## src/rtl/sm_pkg.sv

```systemverilog
// Shared types and helpers for the sign-magnitude add arbiter.
package sm_pkg;

  typedef enum logic [1:0] {
    IDLE = 2'd0,
    CALC = 2'd1,
    RESP = 2'd2
  } state_t;

  // Magnitude width of an n-bit sign-magnitude word (top bit is the sign).
  function automatic int mag_width(input int n);
    return n - 1;
  endfunction

endpackage

```

## src/rtl/sm_add_core.sv

```systemverilog
// Combinational sign-magnitude adder; carries out of the magnitude flag overflow.
module sm_add_core
  import sm_pkg::*;
#(
  parameter int N = 4
) (
  input  logic [N-1:0] a,
  input  logic [N-1:0] b,
  output logic [N-1:0] sum,
  output logic         ovf
);

  localparam int M = mag_width(N);

  logic         sa;
  logic         sb;
  logic [M-1:0] ma;
  logic [M-1:0] mb;
  logic [M-1:0] mag;
  logic         sign;
  logic         carry;

  always_comb begin
    sa    = a[N-1];
    sb    = b[N-1];
    ma    = a[M-1:0];
    mb    = b[M-1:0];
    carry = 1'b0;
    mag   = '0;
    sign  = 1'b0;
    if (sa == sb) begin
      {carry, mag} = {1'b0, ma} + {1'b0, mb};
      sign         = sa;
    end else if (ma >= mb) begin
      mag  = ma - mb;
      sign = sa;
    end else begin
      mag  = mb - ma;
      sign = sb;
    end
    // Only a true zero becomes +0; a wrapped overflow keeps its sign.
    if ((mag == '0) && !carry) sign = 1'b0;
    sum = {sign, mag};
    ovf = carry;
  end

endmodule

```

## src/rtl/sm_add_arbiter.sv

```systemverilog
// Round-robin arbiter that shares one sign-magnitude adder among NREQ requesters.
//
// state | meaning
// IDLE  | pick next valid requester round-robin, strobe its ready, capture operands
// CALC  | captured operands through the adder, result into response registers
// RESP  | hold response until rsp_ready
module sm_add_arbiter
  import sm_pkg::*;
#(
  parameter int N    = 4,
  parameter int NREQ = 4,
  parameter int IDW  = $clog2(NREQ)
) (
  input  logic              clk,
  input  logic              rst_n,
  input  logic [NREQ-1:0]   req_valid,
  input  logic [NREQ*N-1:0] req_a,
  input  logic [NREQ*N-1:0] req_b,
  output logic [NREQ-1:0]   req_ready,
  output logic              rsp_valid,
  output logic [IDW-1:0]    rsp_id,
  output logic [N-1:0]      rsp_sum,
  output logic              rsp_ovf,
  input  logic              rsp_ready,
  output logic              busy
);

  state_t         state;
  logic [IDW-1:0] last_grant;
  logic [N-1:0]   cap_a;
  logic [N-1:0]   cap_b;
  logic [IDW-1:0] cap_id;

  logic [N-1:0]   req_a_arr [NREQ];
  logic [N-1:0]   req_b_arr [NREQ];
  logic           grant_found;
  logic [IDW-1:0] grant_idx;
  logic [IDW-1:0] cand;
  logic [N-1:0]   core_sum;
  logic           core_ovf;

  for (genvar g = 0; g < NREQ; g++) begin : g_slice
    assign req_a_arr[g] = req_a[g*N +: N];
    assign req_b_arr[g] = req_b[g*N +: N];
  end

  // Search upward from the slot after the last grant, wrapping at NREQ.
  always_comb begin
    grant_found = 1'b0;
    grant_idx   = '0;
    cand        = '0;
    for (int i = 1; i <= NREQ; i++) begin
      cand = IDW'((int'(last_grant) + i) % NREQ);
      if (!grant_found && req_valid[cand]) begin
        grant_found = 1'b1;
        grant_idx   = cand;
      end
    end
  end

  always_comb begin
    req_ready = '0;
    if ((state == IDLE) && grant_found) req_ready[grant_idx] = 1'b1;
  end

  sm_add_core #(.N(N)) u_core (
    .a   (cap_a),
    .b   (cap_b),
    .sum (core_sum),
    .ovf (core_ovf)
  );

  always_ff @(posedge clk or negedge rst_n) begin
    if (!rst_n) begin
      state      <= IDLE;
      last_grant <= IDW'(NREQ - 1);
      cap_a      <= '0;
      cap_b      <= '0;
      cap_id     <= '0;
      rsp_valid  <= 1'b0;
      rsp_id     <= '0;
      rsp_sum    <= '0;
      rsp_ovf    <= 1'b0;
    end else begin
      case (state)
        IDLE: begin
          if (grant_found) begin
            cap_a      <= req_a_arr[grant_idx];
            cap_b      <= req_b_arr[grant_idx];
            cap_id     <= grant_idx;
            last_grant <= grant_idx;
            state      <= CALC;
          end
        end
        CALC: begin
          rsp_sum   <= core_sum;
          rsp_ovf   <= core_ovf;
          rsp_id    <= cap_id;
          rsp_valid <= 1'b1;
          state     <= RESP;
        end
        RESP: begin
          if (rsp_ready) begin
            rsp_valid <= 1'b0;
            state     <= IDLE;
          end
        end
        default: state <= IDLE;
      endcase
    end
  end

  assign busy = (state != IDLE);

endmodule

```

## config.mk

```make
export PLATFORM = ihp-sg13g2
export DESIGN_NAME = sm_add_arbiter
export DESIGN_NICKNAME = d
export VERILOG_FILES = /design/src/rtl/sm_pkg.sv /design/src/rtl/sm_add_core.sv /design/src/rtl/sm_add_arbiter.sv
export SDC_FILE = /design/constraint.sdc
export NUM_CORES = 1
export LEC_CHECK = 0
export BUFFER_PORTS_ARGS = -buffer_cell sg13g2_buf_2
export CORE_MARGIN = 20
export CORE_UTILIZATION = 34
export CTS_CLUSTER_DIAMETER = 150
export DETAILED_ROUTE_END_ITERATION = 6
export PLACE_DENSITY = 0.54
export SLEW_MARGIN = 10
export SYNTH_ARGS = -nofsm -noshare
export SYNTH_HDL_FRONTEND = slang
export SYNTH_HIERARCHICAL = 1
export SYNTH_SLANG_ARGS = --single-unit
```

## constraint.sdc

```tcl
create_clock -name clk -period 2.58 [get_ports clk]
set_clock_uncertainty 0.15 [all_clocks]
set_input_delay 0.387 -clock clk [delete_from_list [all_inputs] [get_ports clk]]
set_output_delay 0.387 -clock clk [all_outputs]
set_load 0.1 [all_outputs]
```

# After elaboration in Yosys (flattened, before gate mapping)
# Cells that the tools add are included.
word_totals:
  ff_bits: 22
  latchBits: 0
  ram_bits: 0
  rom_bits: 0
  input_bits: 39
  elab_cells: 83
  mem_count: 0
classes:
  add_sub_neg: 7
  multipliers: 0
  div: 0
  magnitude_cmp: 8
  eq_ne: 5
  n_shift: 0
  mux: 36
  bitwise: 1
  reduce_logical: 17
ops:
  columns: ["operator", "n"]
  rows:
  - ["4-bit two-way mux", 5]
  - ["4-bit binary-select mux with 2-bit select", 2]
  - ["2-bit by 3-bit less-than comparator with 1-bit output, second input constant", 5]
  - ["1-bit two-way mux", 14]
  - ["2-bit two-way mux", 6]
  - ["1-bit binary-select mux with 2-bit select", 4]
  - ["1-bit logical AND", 6]
  - ["3-bit two-way mux", 2]
  - ["2-bit one-hot mux with 3 select lines", 1]
  - ["2-bit AND reduction", 3]
  - ["3-bit subtractor", 2]
  - ["2-bit by 1-bit adder with 2-bit output, second input constant", 2]
  - ["2-bit adder, second input constant", 2]
  - ["3-bit by 3-bit adder with 4-bit output", 1]
  - ["1-bit zero test", 4]
  - ["2-bit inequality test, second input constant", 2]
  - ["2-bit nonzero test", 2]
  - ["3-bit greater-or-equal comparator", 1]
  - ["3-bit greater-or-equal comparator, second input constant", 1]
  - ["3-bit zero test", 1]
  - ["2-bit inverter with 3-bit output", 1]
  - ["1-bit demux with 2-bit select", 1]
  - ["2-bit by 1-bit equality test with 1-bit output, second input constant", 1]
  - ["2-bit equality test, second input constant", 1]
  - ["4 further kinds", 4]

# Logic depth before layout (Yosys ltp)
# Gate-level depths: netlist (run 1).
logic_depth:
  depth_word: 18
  ltp_mapped: 8
  mapped_depth_nobuf: 6

# Cells and area by module
# The synthesis (run 1) kept the hierarchy.
modules_own_cells:
  columns: ["module", "instances", "cells_per_inst", "area_each_um2", "seq_area_each_um2"]
  rows:
  - ["sm_add_arbiter", 1, 88, 2063.0, 1077.8]
  - ["sm_add_core", 1, 55, 558.8, 0.0]

# Worst setup path before layout (run 1)
# No wires, ideal clock.
synth_timing:
  kind: "reg2out"
  startpoint: "register state[1]"
  endpoint: "output req_ready[0]"
  t_arrival_ns: 1.786
  setup_slack_ns: 0.257
  stages_incl_launch_ff: 5
  cell_sequence: "dfrbpq_1 or2_1 a21oi_2 inv_1 nor3_1"
synth_between:
  elab_chain_len: 3
synth_rtl:
  columns: ["element", "line", "source"]
  rows:
  - ["from (decl)", "sm_add_arbiter.sv:28", "state_t state;"]
  - ["from (signal assigned)", "sm_add_arbiter.sv:75", "state <= IDLE;"]
  - ["from (signal assigned)", "sm_add_arbiter.sv:92", "state <= CALC;"]
  - ["from (signal assigned)", "sm_add_arbiter.sv:100", "state <= RESP;"]
  - ["2-bit zero test", "sm_add_arbiter.sv:63", "if ((state == IDLE) && grant_found) req_ready[grant_idx] = 1'b1;"]
  - ["1-bit logical AND", "sm_add_arbiter.sv:63", null]
  - ["4-bit two-way mux", "sm_add_arbiter.sv:63", null]
  - ["to (decl)", "sm_add_arbiter.sv:19", "output logic [NREQ-1:0] req_ready,"]
# No other way between the ends.

# Worst setup path after layout (run 1)
layout_timing:
  startpoint: "input req_valid[1]"
  endpoint: "output req_ready[2]"
layout_between:
  elab_chain_len: 17
  elab_cells_between_ends: 29
  cone_classes: "order compare: 2; mux: 19; reduce/logical: 8"
layout_rtl:
  columns: ["element", "line", "source"]
  rows:
  - ["from (decl)", "sm_add_arbiter.sv:16", "input logic [NREQ-1:0] req_valid,"]
  - ["1-bit binary-select mux with 2-bit select", "sm_add_arbiter.sv:54", "if (!grant_found && req_valid[cand]) begin"]
  - ["1-bit two-way mux (not written as such)", "sm_add_arbiter.sv:54", null]
  - ["1-bit two-way mux", "sm_add_arbiter.sv:54", null]
  - ["1-bit zero test", "sm_add_arbiter.sv:54", null]
  - ["1-bit logical AND", "sm_add_arbiter.sv:54", null]
  - ["1-bit two-way mux", "sm_add_arbiter.sv:54", null]
  - ["1-bit zero test", "sm_add_arbiter.sv:54", null]
  - ["1-bit logical AND", "sm_add_arbiter.sv:54", null]
  - ["1-bit two-way mux", "sm_add_arbiter.sv:54", null]
  - ["1-bit zero test", "sm_add_arbiter.sv:54", null]
  - ["1-bit logical AND", "sm_add_arbiter.sv:54", null]
  - ["2-bit two-way mux", "sm_add_arbiter.sv:54", null]
  - ["2-bit by 3-bit less-than comparator with 1-bit output (not written as such) or 2-bit by 1-bit greater-or-equal comparator with 1-bit output (tied branches)", "sm_add_arbiter.sv:63", null]
  - ["1-bit logical AND (not written as such)", "sm_add_arbiter.sv:63", null]
  - ["1-bit two-way mux (not written as such)", "sm_add_arbiter.sv:63", null]
  - ["1-bit demux with 2-bit select", "sm_add_arbiter.sv:63", null]
  - ["4-bit two-way mux *", "sm_add_arbiter.sv:63", null]
# Mark *: on every way between the ends. The rest lies on a longest branch, timed or not. The select of a mux whose other input is x is not followed.

==> reports/results.ini, run 1 <==
[status]
status=complete, no violations

[sta]
fin_crit_sh_pct=72.1
post-route-min-period_ns=1.86
rsz0062_at_grt=false
setup_tns_ns=0
fmax_ghz=0.538
setup_violations=0
hold_viol_final=0
drv_fanout=0
worstMarginPinSlew_ns=0.407
relSlewSlack_pct=83.8
drv_slew=0

[cts]
clk_latency_ns=0.19
cts_tree=done
cts_sinks=22
ctsResizeCount=0
cts_setup_buffers=0
htree_levels=2
clkTransAtPathRegs_ns=0.04
cts_max_path_buffers=2
cts_buffers=5
hold_buffers=0
cts_root_buffer=buf_4

[synth]
yosys_warnings=4
yosysUniqueCellTypes=26
synth_seq_area_share_pct=41.1
syn_inst=143
synth_fp_nets=182
netlist_area_mm2=0.00262
ys_ff_latch=22
syn_area_per_cell_um2=18.3

[detailed_routing]
ant_nets=0
wire_per_inst_um=25.8
drt_first_iter_violations=35
vias=1168
first_pass_iters=4
wl_mm=5.21
via_per_inst=5.78
drc=0

[global_routing]
grt_pass1_vias=1289
grt_antenna_before_repair=0
grt_overflow_total=0
grt_use_total_pct=4.59
grt_pass1_wl_mm=8.33
grt_start_max_net_pins=9

[worst_setup_path]
critical_path.max_fanout=5
critPathRequiredTime_ns=2.04
worstSetupEndpointType=primary output
crit_path_start_kind=primary input
arrival_ns=1.32
path_class=primary input to primary output

[layout]
final_common_cell=buf_2
drive_above_1_share_pct=28.7
final_nets=241
fin_cells=202
area_growth_pct=19.0
fillers=451
final_cell_mix=51 x buf_2, 22 x dfrbpq_1, 17 x mux2_1
final_area_mm2=0.00312
antenna_cells=0

[place]
routabilityCongestion=0.579
post_dp_cell_area_mm2=0.00304
numPortBuffers=51
place_inst=195
hpwlAfterDp_mm=4.45

[floorplan]
die_y_um=128
core_area_mm2=0.00726
io_pins=52
dieArea_mm2=0.0163
die_w_um=128
rows=22
well_tap_count=0
initial_utilization_pct=36.1

[power_and_ir_drop]
power.total_w=0.00210
p_per_area_mw_per_mm2=672
vdd_drop_max_mv=5.58
power.leakage_nw=275

[worst_hold_path]
hold_class=register to register

[job]
cap_violations=0

[sequential cells by signal, indices dropped and copies added (netlist names)]
name,count
cap_b,4
last_grant,2
rsp_id,2
state,2
rsp_valid,1
cap_a,4
cap_id,2
rsp_sum,4
rsp_ovf,1
[final timing paths]
| check | endpoint | slack, ns | cells past startpoint | start |
|---|---|---|---|---|
| min in group asynchronous | rsp_sum[2] | 0.27 | 1 | rst_n |
| hold / removal | cap_id[1] | 0.16 | 2 | cap_id[1] |
| hold reg to reg | cap_id[1] | 0.16 | 2 | cap_id[1] |
| setup / recovery | req_ready[2] | 0.72 | 7 | req_valid[1] |
| max in group asynchronous | cap_b[2] | 1.52 | 3 | rst_n |
| setup reg to reg | cap_b[1] | 0.98 | 6 | last_grant[0] |
[per-layer routing]
metal   GRT usage (%)  wire (um)  vias up
Metal5              0          0        -
Metal4         0.0876        135        0
Metal3           7.24       2330       30
Metal2           11.6       2750      486
Metal1              -          -      652
[through the flow]
| stage | setup WS [ns] | utilization, % | hold slack (ns) |
|---|---|---|---|
| finish | 0.721 | 42.9 | 0.156 |
| global placement | 0.745 | 41.8 | 0.140 |
| CTS | 0.713 | 42.9 | 0.158 |
| detailed placement | 0.718 | 41.8 | 0.147 |
| floorplan | 0.257 | - | 0.122 |
| global route | 0.585 | 42.9 | 0.173 |
[cell type report]
type	count	area [um^2]	area share, %
Multi-Input combinational cell	105	1390	44.5
Sequential cell	22	1080	34.6
Timing Repair Buffer	59	521	16.7
Clock buffer	5	72.6	2.33
Inverter	9	49.0	1.57
Clock inverter	2	10.9	0.349
[cell usage after synthesis]
cell	instances	area [um^2]
a21o_1	2	25.4
a21oi_1	9	81.6
a21oi_2	1	14.5
a221oi_1	6	87.1
and2_1	7	63.5
and4_1	1	14.5
buf_1	3	21.8
buf_4	1	14.5
buf_8	3	70.8
dfrbpq_1	22	1080
inv_1	9	49.0
mux2_1	17	308
mux4_1	8	305
nand2_1	5	36.3
nand2b_1	8	72.6
nand3_1	4	36.3
nand3b_1	1	12.7
nand4_1	2	21.8
nor2_1	11	79.8
nor2b_1	6	54.4
nor2b_2	1	12.7
nor3_1	3	27.2
o21ai_1	6	54.4
or2_1	4	36.3
xnor2_1	2	29.0
xor2_1	1	14.5
[report_power, final]
part | internal [W] | switching [W]
Sequential | 0.000706 | 0.0000977
Clock | 0.0000737 | 0.0000715
Combinational | 0.000493 | 0.000654
[kinds of logic after synthesis]
group	share of synthesized area, %
mux	23.4
flops	41.1
xor+xnor	1.66
simple gates	17.9
compound gates	10.0
buf+inv	5.95
[critical path, stage by stage]
cell and delay [ns]:
buf_2 0.07, nor2_1 0.06, nor2_1 0.05, a221oi_1 0.28
nand2_1 0.15, nor2_1 0.09, buf_2 0.24
(Power assumes the default switching activity.)
==> run 2: changes to the inputs <==
- clock period: 2.58 -> 1.75 ns (I/O delays scaled with it)
==> run 2 against run 1 <==
Via count up 5.5%. Power increased by 49%. Critical path type is now register to primary output. Clock power up 53%. Combinational power rose by 47%. Register-to-register slack got worse by 0.68 ns. Highest routed layer is now Metal5. Flip-flop and latch count unchanged. Cell area increased by 1.0%. Global-route usage about the same.
==> reports/results.ini, run 2 (synthesis results as in run 1) <==
[worst_setup_path]
arrival_ns=1.22  ; -0.10 ns
crit_path_start_kind=register
worstSetupEndpointType=primary output
critPathRequiredTime_ns=1.34  ; -0.70 ns
path_class=register to primary output
critical_path.max_fanout=8  ; +3

[power_and_ir_drop]
p_sw_share_pct=39.6  ; +0.30 points
power.internal_w=0.00188  ; +48%
p_sw_w=0.00123  ; +50%
seqPwrFrac_pct=38.5  ; +0.2 points
power.leakage_nw=270  ; -2.0%
pwr-share-clk_pct=7.1  ; +0.2 points
power_frac_comb_pct=54.4  ; -0.3 points
vdd_drop_max_mv=3.97  ; -29%
p_per_area_mw_per_mm2=989  ; +47%

[detailed_routing]
first_pass_iters=4  ; unchanged
via_per_inst=6.01  ; +3.9%
vias=1232  ; +5.5%
drc=0  ; unchanged
drt_first_iter_violations=66  ; +89%
ant_nets=0  ; unchanged
wl_mm=5.38  ; +3.4%
wire_per_inst_um=26.3  ; +1.8%

[layout]
antenna_cells=0  ; unchanged
area_growth_pct=20.2
fillers=467  ; +3.5%
final_area_mm2=0.00315  ; +1.0%
multiInputGateArea_mm2=0.00140  ; +0.52%
largestRegisters=cap_a (4), cap_b (4), rsp_sum (4)
final_cell_mix=53 x buf_2, 22 x dfrbpq_1, 17 x mux2_1
final_nets=244  ; +1.2%
final_common_cell=buf_2
drive_above_1_share_pct=29.8  ; +1.0 points
seq_area_mm2=0.00108  ; unchanged

[floorplan]
io_pins=52  ; unchanged
well_tap_count=0  ; unchanged
core_area_mm2=0.00726  ; unchanged
initial_utilization_pct=36.1  ; unchanged
die_y_um=128  ; unchanged
die_w_um=128  ; unchanged
rows=22  ; unchanged
dieArea_mm2=0.0163  ; unchanged

[sta]
fmax_ghz=0.611
worstMarginPinSlew_ns=0.398  ; -0.00882 ns
rsz0062_at_grt=false
setup_violations=0  ; unchanged
hold_viol_final=0  ; unchanged
fin_crit_sh_pct=93.6
relSlewSlack_pct=84.1  ; +0.35 points
post-route-min-period_ns=1.64
final.setup.worst_slack_ns=0.113  ; -0.608 ns
setup_tns_ns=0  ; unchanged
drv_slew=0  ; unchanged
drv_fanout=0  ; unchanged

[place]
hpwlAfterDp_mm=4.53  ; +1.7%
post_dp_cell_area_mm2=0.00307  ; +1.1%
dp_slack_ns=0.192  ; -0.526 ns
numPortBuffers=51  ; unchanged
routabilityCongestion=0.578  ; about the same

[cts]
clkTransAtPathRegs_ns=0.04  ; about the same
ctsResizeCount=0  ; unchanged
cts_setup_buffers=0  ; unchanged
hold_buffers=0  ; unchanged
cts_tree=done
cts_sinks=22  ; unchanged
cts_buffers=5  ; unchanged
htree_levels=2  ; unchanged
clk_latency_ns=0.19  ; about the same
cts_root_buffer=buf_4
cts_max_path_buffers=2  ; unchanged

[status]
status=complete, no violations

[global_routing]
grt_start_max_net_pins=9  ; unchanged
grt_pass1_vias=1289  ; unchanged
grt_antenna_before_repair=0  ; unchanged
grt_pass1_wl_mm=8.24  ; -1.0%
grt_overflow_total=0  ; unchanged
grt_use_total_pct=4.64  ; +0.044 points

[job]
cap_violations=0  ; unchanged

[worst_hold_path]
hold_class=primary input to asynchronous set/reset pin

run 2: cell count changes in the layout (fill, tap and decap cells not counted):
cell,before,now
buf_2,51,53
buf_1,8,9
nor3_1,3,2
nor3_2,0,1
run 2: power by group through the flow:
stage               Clock [W]  Sequential (W)  Combinational, W
finish               0.000222         0.00120           0.00169
global route         0.000247         0.00123           0.00181
CTS                  0.000233         0.00121           0.00171
detailed placement          0         0.00122           0.00170
global placement            0         0.00120           0.00169
floorplan                   0         0.00146           0.00119
run 2: cell type report:
class / count / area share, %
sequential: 22 / 34.2
clock buffer: 5 / 2.30
inverter: 9 / 1.55
clock inverter: 2 / 0.345
timing repair buffer: 62 / 17.3
multi-input combinational: 105 / 44.3
run 2: final timing paths:
path | startpoint | end | slack (ns) | cells after the start
worst min-delay path | rst_n | cap_b[1] | 0.13 | 1
worst min register to register | cap_id[1] | cap_id[1] | 0.16 | 2
worst max-delay path | state[1] | req_ready[1] | 0.11 | 6
max in group asynchronous | rst_n | rsp_valid | 0.87 | 3
min in group clk | rsp_ready | state[1] | 0.14 | 3
worst max register to register | cap_b[1] | rsp_sum[3] | 0.30 | 7
run 2: per-stage QoR:
step	instances	power (W)	hold slack (ns)	util, %
6_report	205	0.00312	0.133	43.4
5_1_grt	205	0.00329	0.126	43.4
4_1_cts	205	0.00314	0.126	43.4
3_5_place_dp	198	0.00291	0.146	42.2
3_3_place_gp	198	0.00289	0.137	42.2
2_1_floorplan	143	0.00265	0.122	-
run 2: routing by layer:
layer,GRT usage [%],wire length [um],vias up
Metal1,-,-,661
Metal2,11.1,2730,542
Metal3,7.86,2510,27
Metal4,0,138,2
Metal5,0,2,-
run 2: worst max-delay path, stage by stage, from the launching register on:
cell and delay, ns:
dfrbpq_1 0.20, or2_1 0.16, a21oi_2 0.16, inv_1 0.12, nor2_1 0.08, and2_1 0.10, buf_2 0.21
==> run 3: changes to the inputs <==
- SYNTH_HIERARCHICAL: 1 -> unset
==> run 3 against run 2 <==
Cell area decreased by 0.81%. Register-to-register slack worse by 0.09 ns. Flip-flop and latch count is the same. Setup slack worse by 0.022 ns. First-iteration DRC count down 59%. Sequential power barely moved. Non-clock buffer count down 3. Sequential share of layout area rose by 0.28 points. Critical path type unchanged. Critical endpoint is now req_ready[2]. Largest cell class unchanged. Largest power group unchanged. Highest routed layer is now Metal4.
==> reports/results.ini, run 3 <==
[synth]
synth_most_common_cell=dfrbpq_1
synth_area_leaders=dfrbpq_1 43%, mux4_1 12%, mux2_1 7.2%
synth_fp_nets=177  ; -2.7%
synth_flop_cell=dfrbpq_1
syn_area_per_cell_um2=18.3  ; about the same
yosysTopAreaCell=dfrbpq_1
netlist_area_mm2=0.00253  ; -3.5%
synth_top_area_share_pct=42.6  ; +1.5 points
ys_ff_latch=22  ; unchanged
yosys_warnings=1  ; -3
synth_seq_area_share_pct=42.6  ; +1.5 points
yosys-top-cells-count=22 x dfrbpq_1, 13 x a21oi_1, 11 x o21ai_1
syn_inst=138  ; -3.5%
yosysUniqueCellTypes=28  ; +7.7%

[sta]
final.setup.worst_slack_ns=0.0910  ; -0.0218 ns
relSlewSlack_pct=89.4  ; +5.2 points
hold_viol_final=0  ; unchanged
drv_fanout=0  ; unchanged
worstMarginPinSlew_ns=0.267  ; -0.131 ns
drv_slew=0  ; unchanged
fmax_ghz=0.603  ; -1.3%
setup_tns_ns=0  ; unchanged
fin_crit_sh_pct=94.8  ; +1.2 points
setup_violations=0  ; unchanged
post-route-min-period_ns=1.66  ; +0.0218 ns
rsz0062_at_grt=false

[layout]
drive_above_1_share_pct=30.3  ; +0.55 points
fillers=451  ; -3.4%
fin_cells=198  ; -3.4%
antenna_cells=0  ; unchanged
largestRegisters=cap_a (4), cap_b (4), rsp_sum (4)
final_cell_mix=49 x buf_2, 22 x dfrbpq_1, 13 x a21oi_1
final_nets=237  ; -2.9%
area_growth_pct=23.6
final_area_mm2=0.00313  ; -0.81%
final_common_cell=buf_2

[detailed_routing]
via_per_inst=6.02  ; about the same
vias=1191  ; -3.3%
metal4WireLength_um=42  ; -70%
dr_wl_metal3_mm=2.50  ; -0.36%
ant_nets=0  ; unchanged
wl_mm=5.08  ; -5.6%
wl_metal2_mm=2.53  ; -7.2%
first_pass_iters=4  ; unchanged
wire_per_inst_um=25.6  ; -2.3%
drc=0  ; unchanged
drt_first_iter_violations=27  ; -59%

[cts]
htree_levels=2  ; unchanged
cts_tree=done
cts_buffers=5  ; unchanged
hold_buffers=0  ; unchanged
clk_latency_ns=0.19  ; about the same
cts_sinks=22  ; unchanged
ctsResizeCount=0  ; unchanged
cts_max_path_buffers=2  ; unchanged
cts_root_buffer=buf_4
clkTransAtPathRegs_ns=0.04  ; about the same

[global_routing]
grt_use_total_pct=4.55  ; -0.091 points
grt_antenna_before_repair=0  ; unchanged
grt_pass1_vias=1243  ; -3.6%
grt_overflow_total=0  ; unchanged
grt_start_max_net_pins=9  ; unchanged
grt_pass1_wl_mm=7.76  ; -5.9%

[place]
hpwlAfterDp_mm=4.18  ; -7.6%
numPortBuffers=51  ; unchanged
post_dp_cell_area_mm2=0.00302  ; -1.6%
routabilityCongestion=0.580  ; +0.22%
place_inst=190  ; -4.0%
dp_slack_ns=0.0569  ; -0.135 ns

[power_and_ir_drop]
vdd_drop_max_mv=5.11  ; +29%
power.leakage_nw=267  ; -0.93%
power.total_w=0.00299  ; -4.2%
p_per_area_mw_per_mm2=955  ; -3.4%

[worst_hold_path]
hold_class=primary input to register

[floorplan]
io_pins=52  ; unchanged
die_w_um=126  ; -1.2%
rows=22  ; unchanged
die_y_um=126  ; -1.2%
initial_utilization_pct=35.4  ; -0.69 points
well_tap_count=0  ; unchanged
core_area_mm2=0.00715  ; -1.6%
dieArea_mm2=0.0159  ; -2.4%

[status]
status=complete, no violations

[worst_setup_path]
crit_end=req_ready[2]
arrival_ns=1.25  ; +0.03 ns
critical_path.max_fanout=6  ; -2
r2r_slack_ns=0.21  ; -0.09 ns
r2r.worst_path.cells=6  ; -1
r2r-start=last_grant[1]
critPathRequiredTime_ns=1.34  ; about the same
r2r-end=cap_a[2]
crit_path_start_kind=register
path_class=register to primary output
crit_start=last_grant[1]
worstSetupEndpointType=primary output

[job]
cap_violations=0  ; unchanged

[run 3: cell count changes after synthesis, sizes merged, moves of 3 or more]
cell / change
mux2: -7
a221oi: -3
o21ai: +5
a21oi: +3
nor2: -3
nand3: -4
[run 3: layout make-up]
type | count | area, um^2 | area share [%]
inverters | 8 | 43.5 | 1.39
clock inverters | 2 | 10.9 | 0.348
flip-flops and latches | 22 | 1080 | 34.5
multi-input cells | 102 | 1300 | 41.7
clock buffers | 5 | 72.6 | 2.32
repair buffers | 59 | 617 | 19.7
[run 3: through the flow]
| stage | hold slack, ns | utilization (%) |
|---|---|---|
| final | 0.0793 | 43.8 |
| after global routing | 0.0706 | 43.8 |
| after CTS | 0.0711 | 43.4 |
| after detailed placement | 0.131 | 42.3 |
| after global placement | 0.125 | 42.3 |
| after floorplan | 0.119 | - |
[run 3: cell families (layout without fill, tap and decap cells)]
logic type / after synthesis / in the layout / share of synthesized area (%)
xor gates and xnor gates: 4 / 4 / 2.30
muxes: 18 / 18 / 19.2
AOI/OAI and AO/OA: 33 / 33 / 13.2
and+or+nand+nor: 47 / 47 / 16.4
buffers and inverters: 14 / 74 / 6.24
DFF: 22 / 22 / 42.6
[run 3: timing repair]
item,4_1_cts,5_1_grt
hold endpoints to repair,0,0
setup buffers,0,1
endpoints found under the setup margin,0,1
[run 3: worst max-delay path, stage by stage (launching register included)]
cell	delay, ns
dfrbpq_1	0.24
mux2_1	0.19
a22oi_1	0.08
o21ai_1	0.11
buf_8	0.11
nor3_2	0.08
buf_2	0.23
[run 3: routing by layer]
layer | part of all wire [%] | vias up | GRT usage [%]
Metal1 | - | 639 | -
Metal2 | 50 | 546 | 10.9
Metal3 | 49 | 6 | 7.68
Metal4 | 0.83 | 0 | 0
Metal5 | 0 | - | 0
[run 3: how the worst min path moves through the flow]
stage / start / to / slack, ns / cells past startpoint
after floorplan: state[1] / rsp_valid / 0.12 / 1
after global placement: rsp_id[0] / rsp_id[0] / 0.12 / 2
after detailed placement: rsp_sum[1] / rsp_sum[1] / 0.13 / 2
after CTS: rsp_ready / state[1] / 0.07 / 2
after global routing: rsp_ready / state[1] / 0.07 / 2
final: rsp_ready / state[1] / 0.08 / 2
[run 3: power by group]
part	internal [W]	switching, W	total [W]
clock	0.000109	0.000104	0.000213
sequential	0.00103	0.000144	0.00118
combinational	0.000679	0.000916	0.00160
total	0.00182	0.00116	0.00299
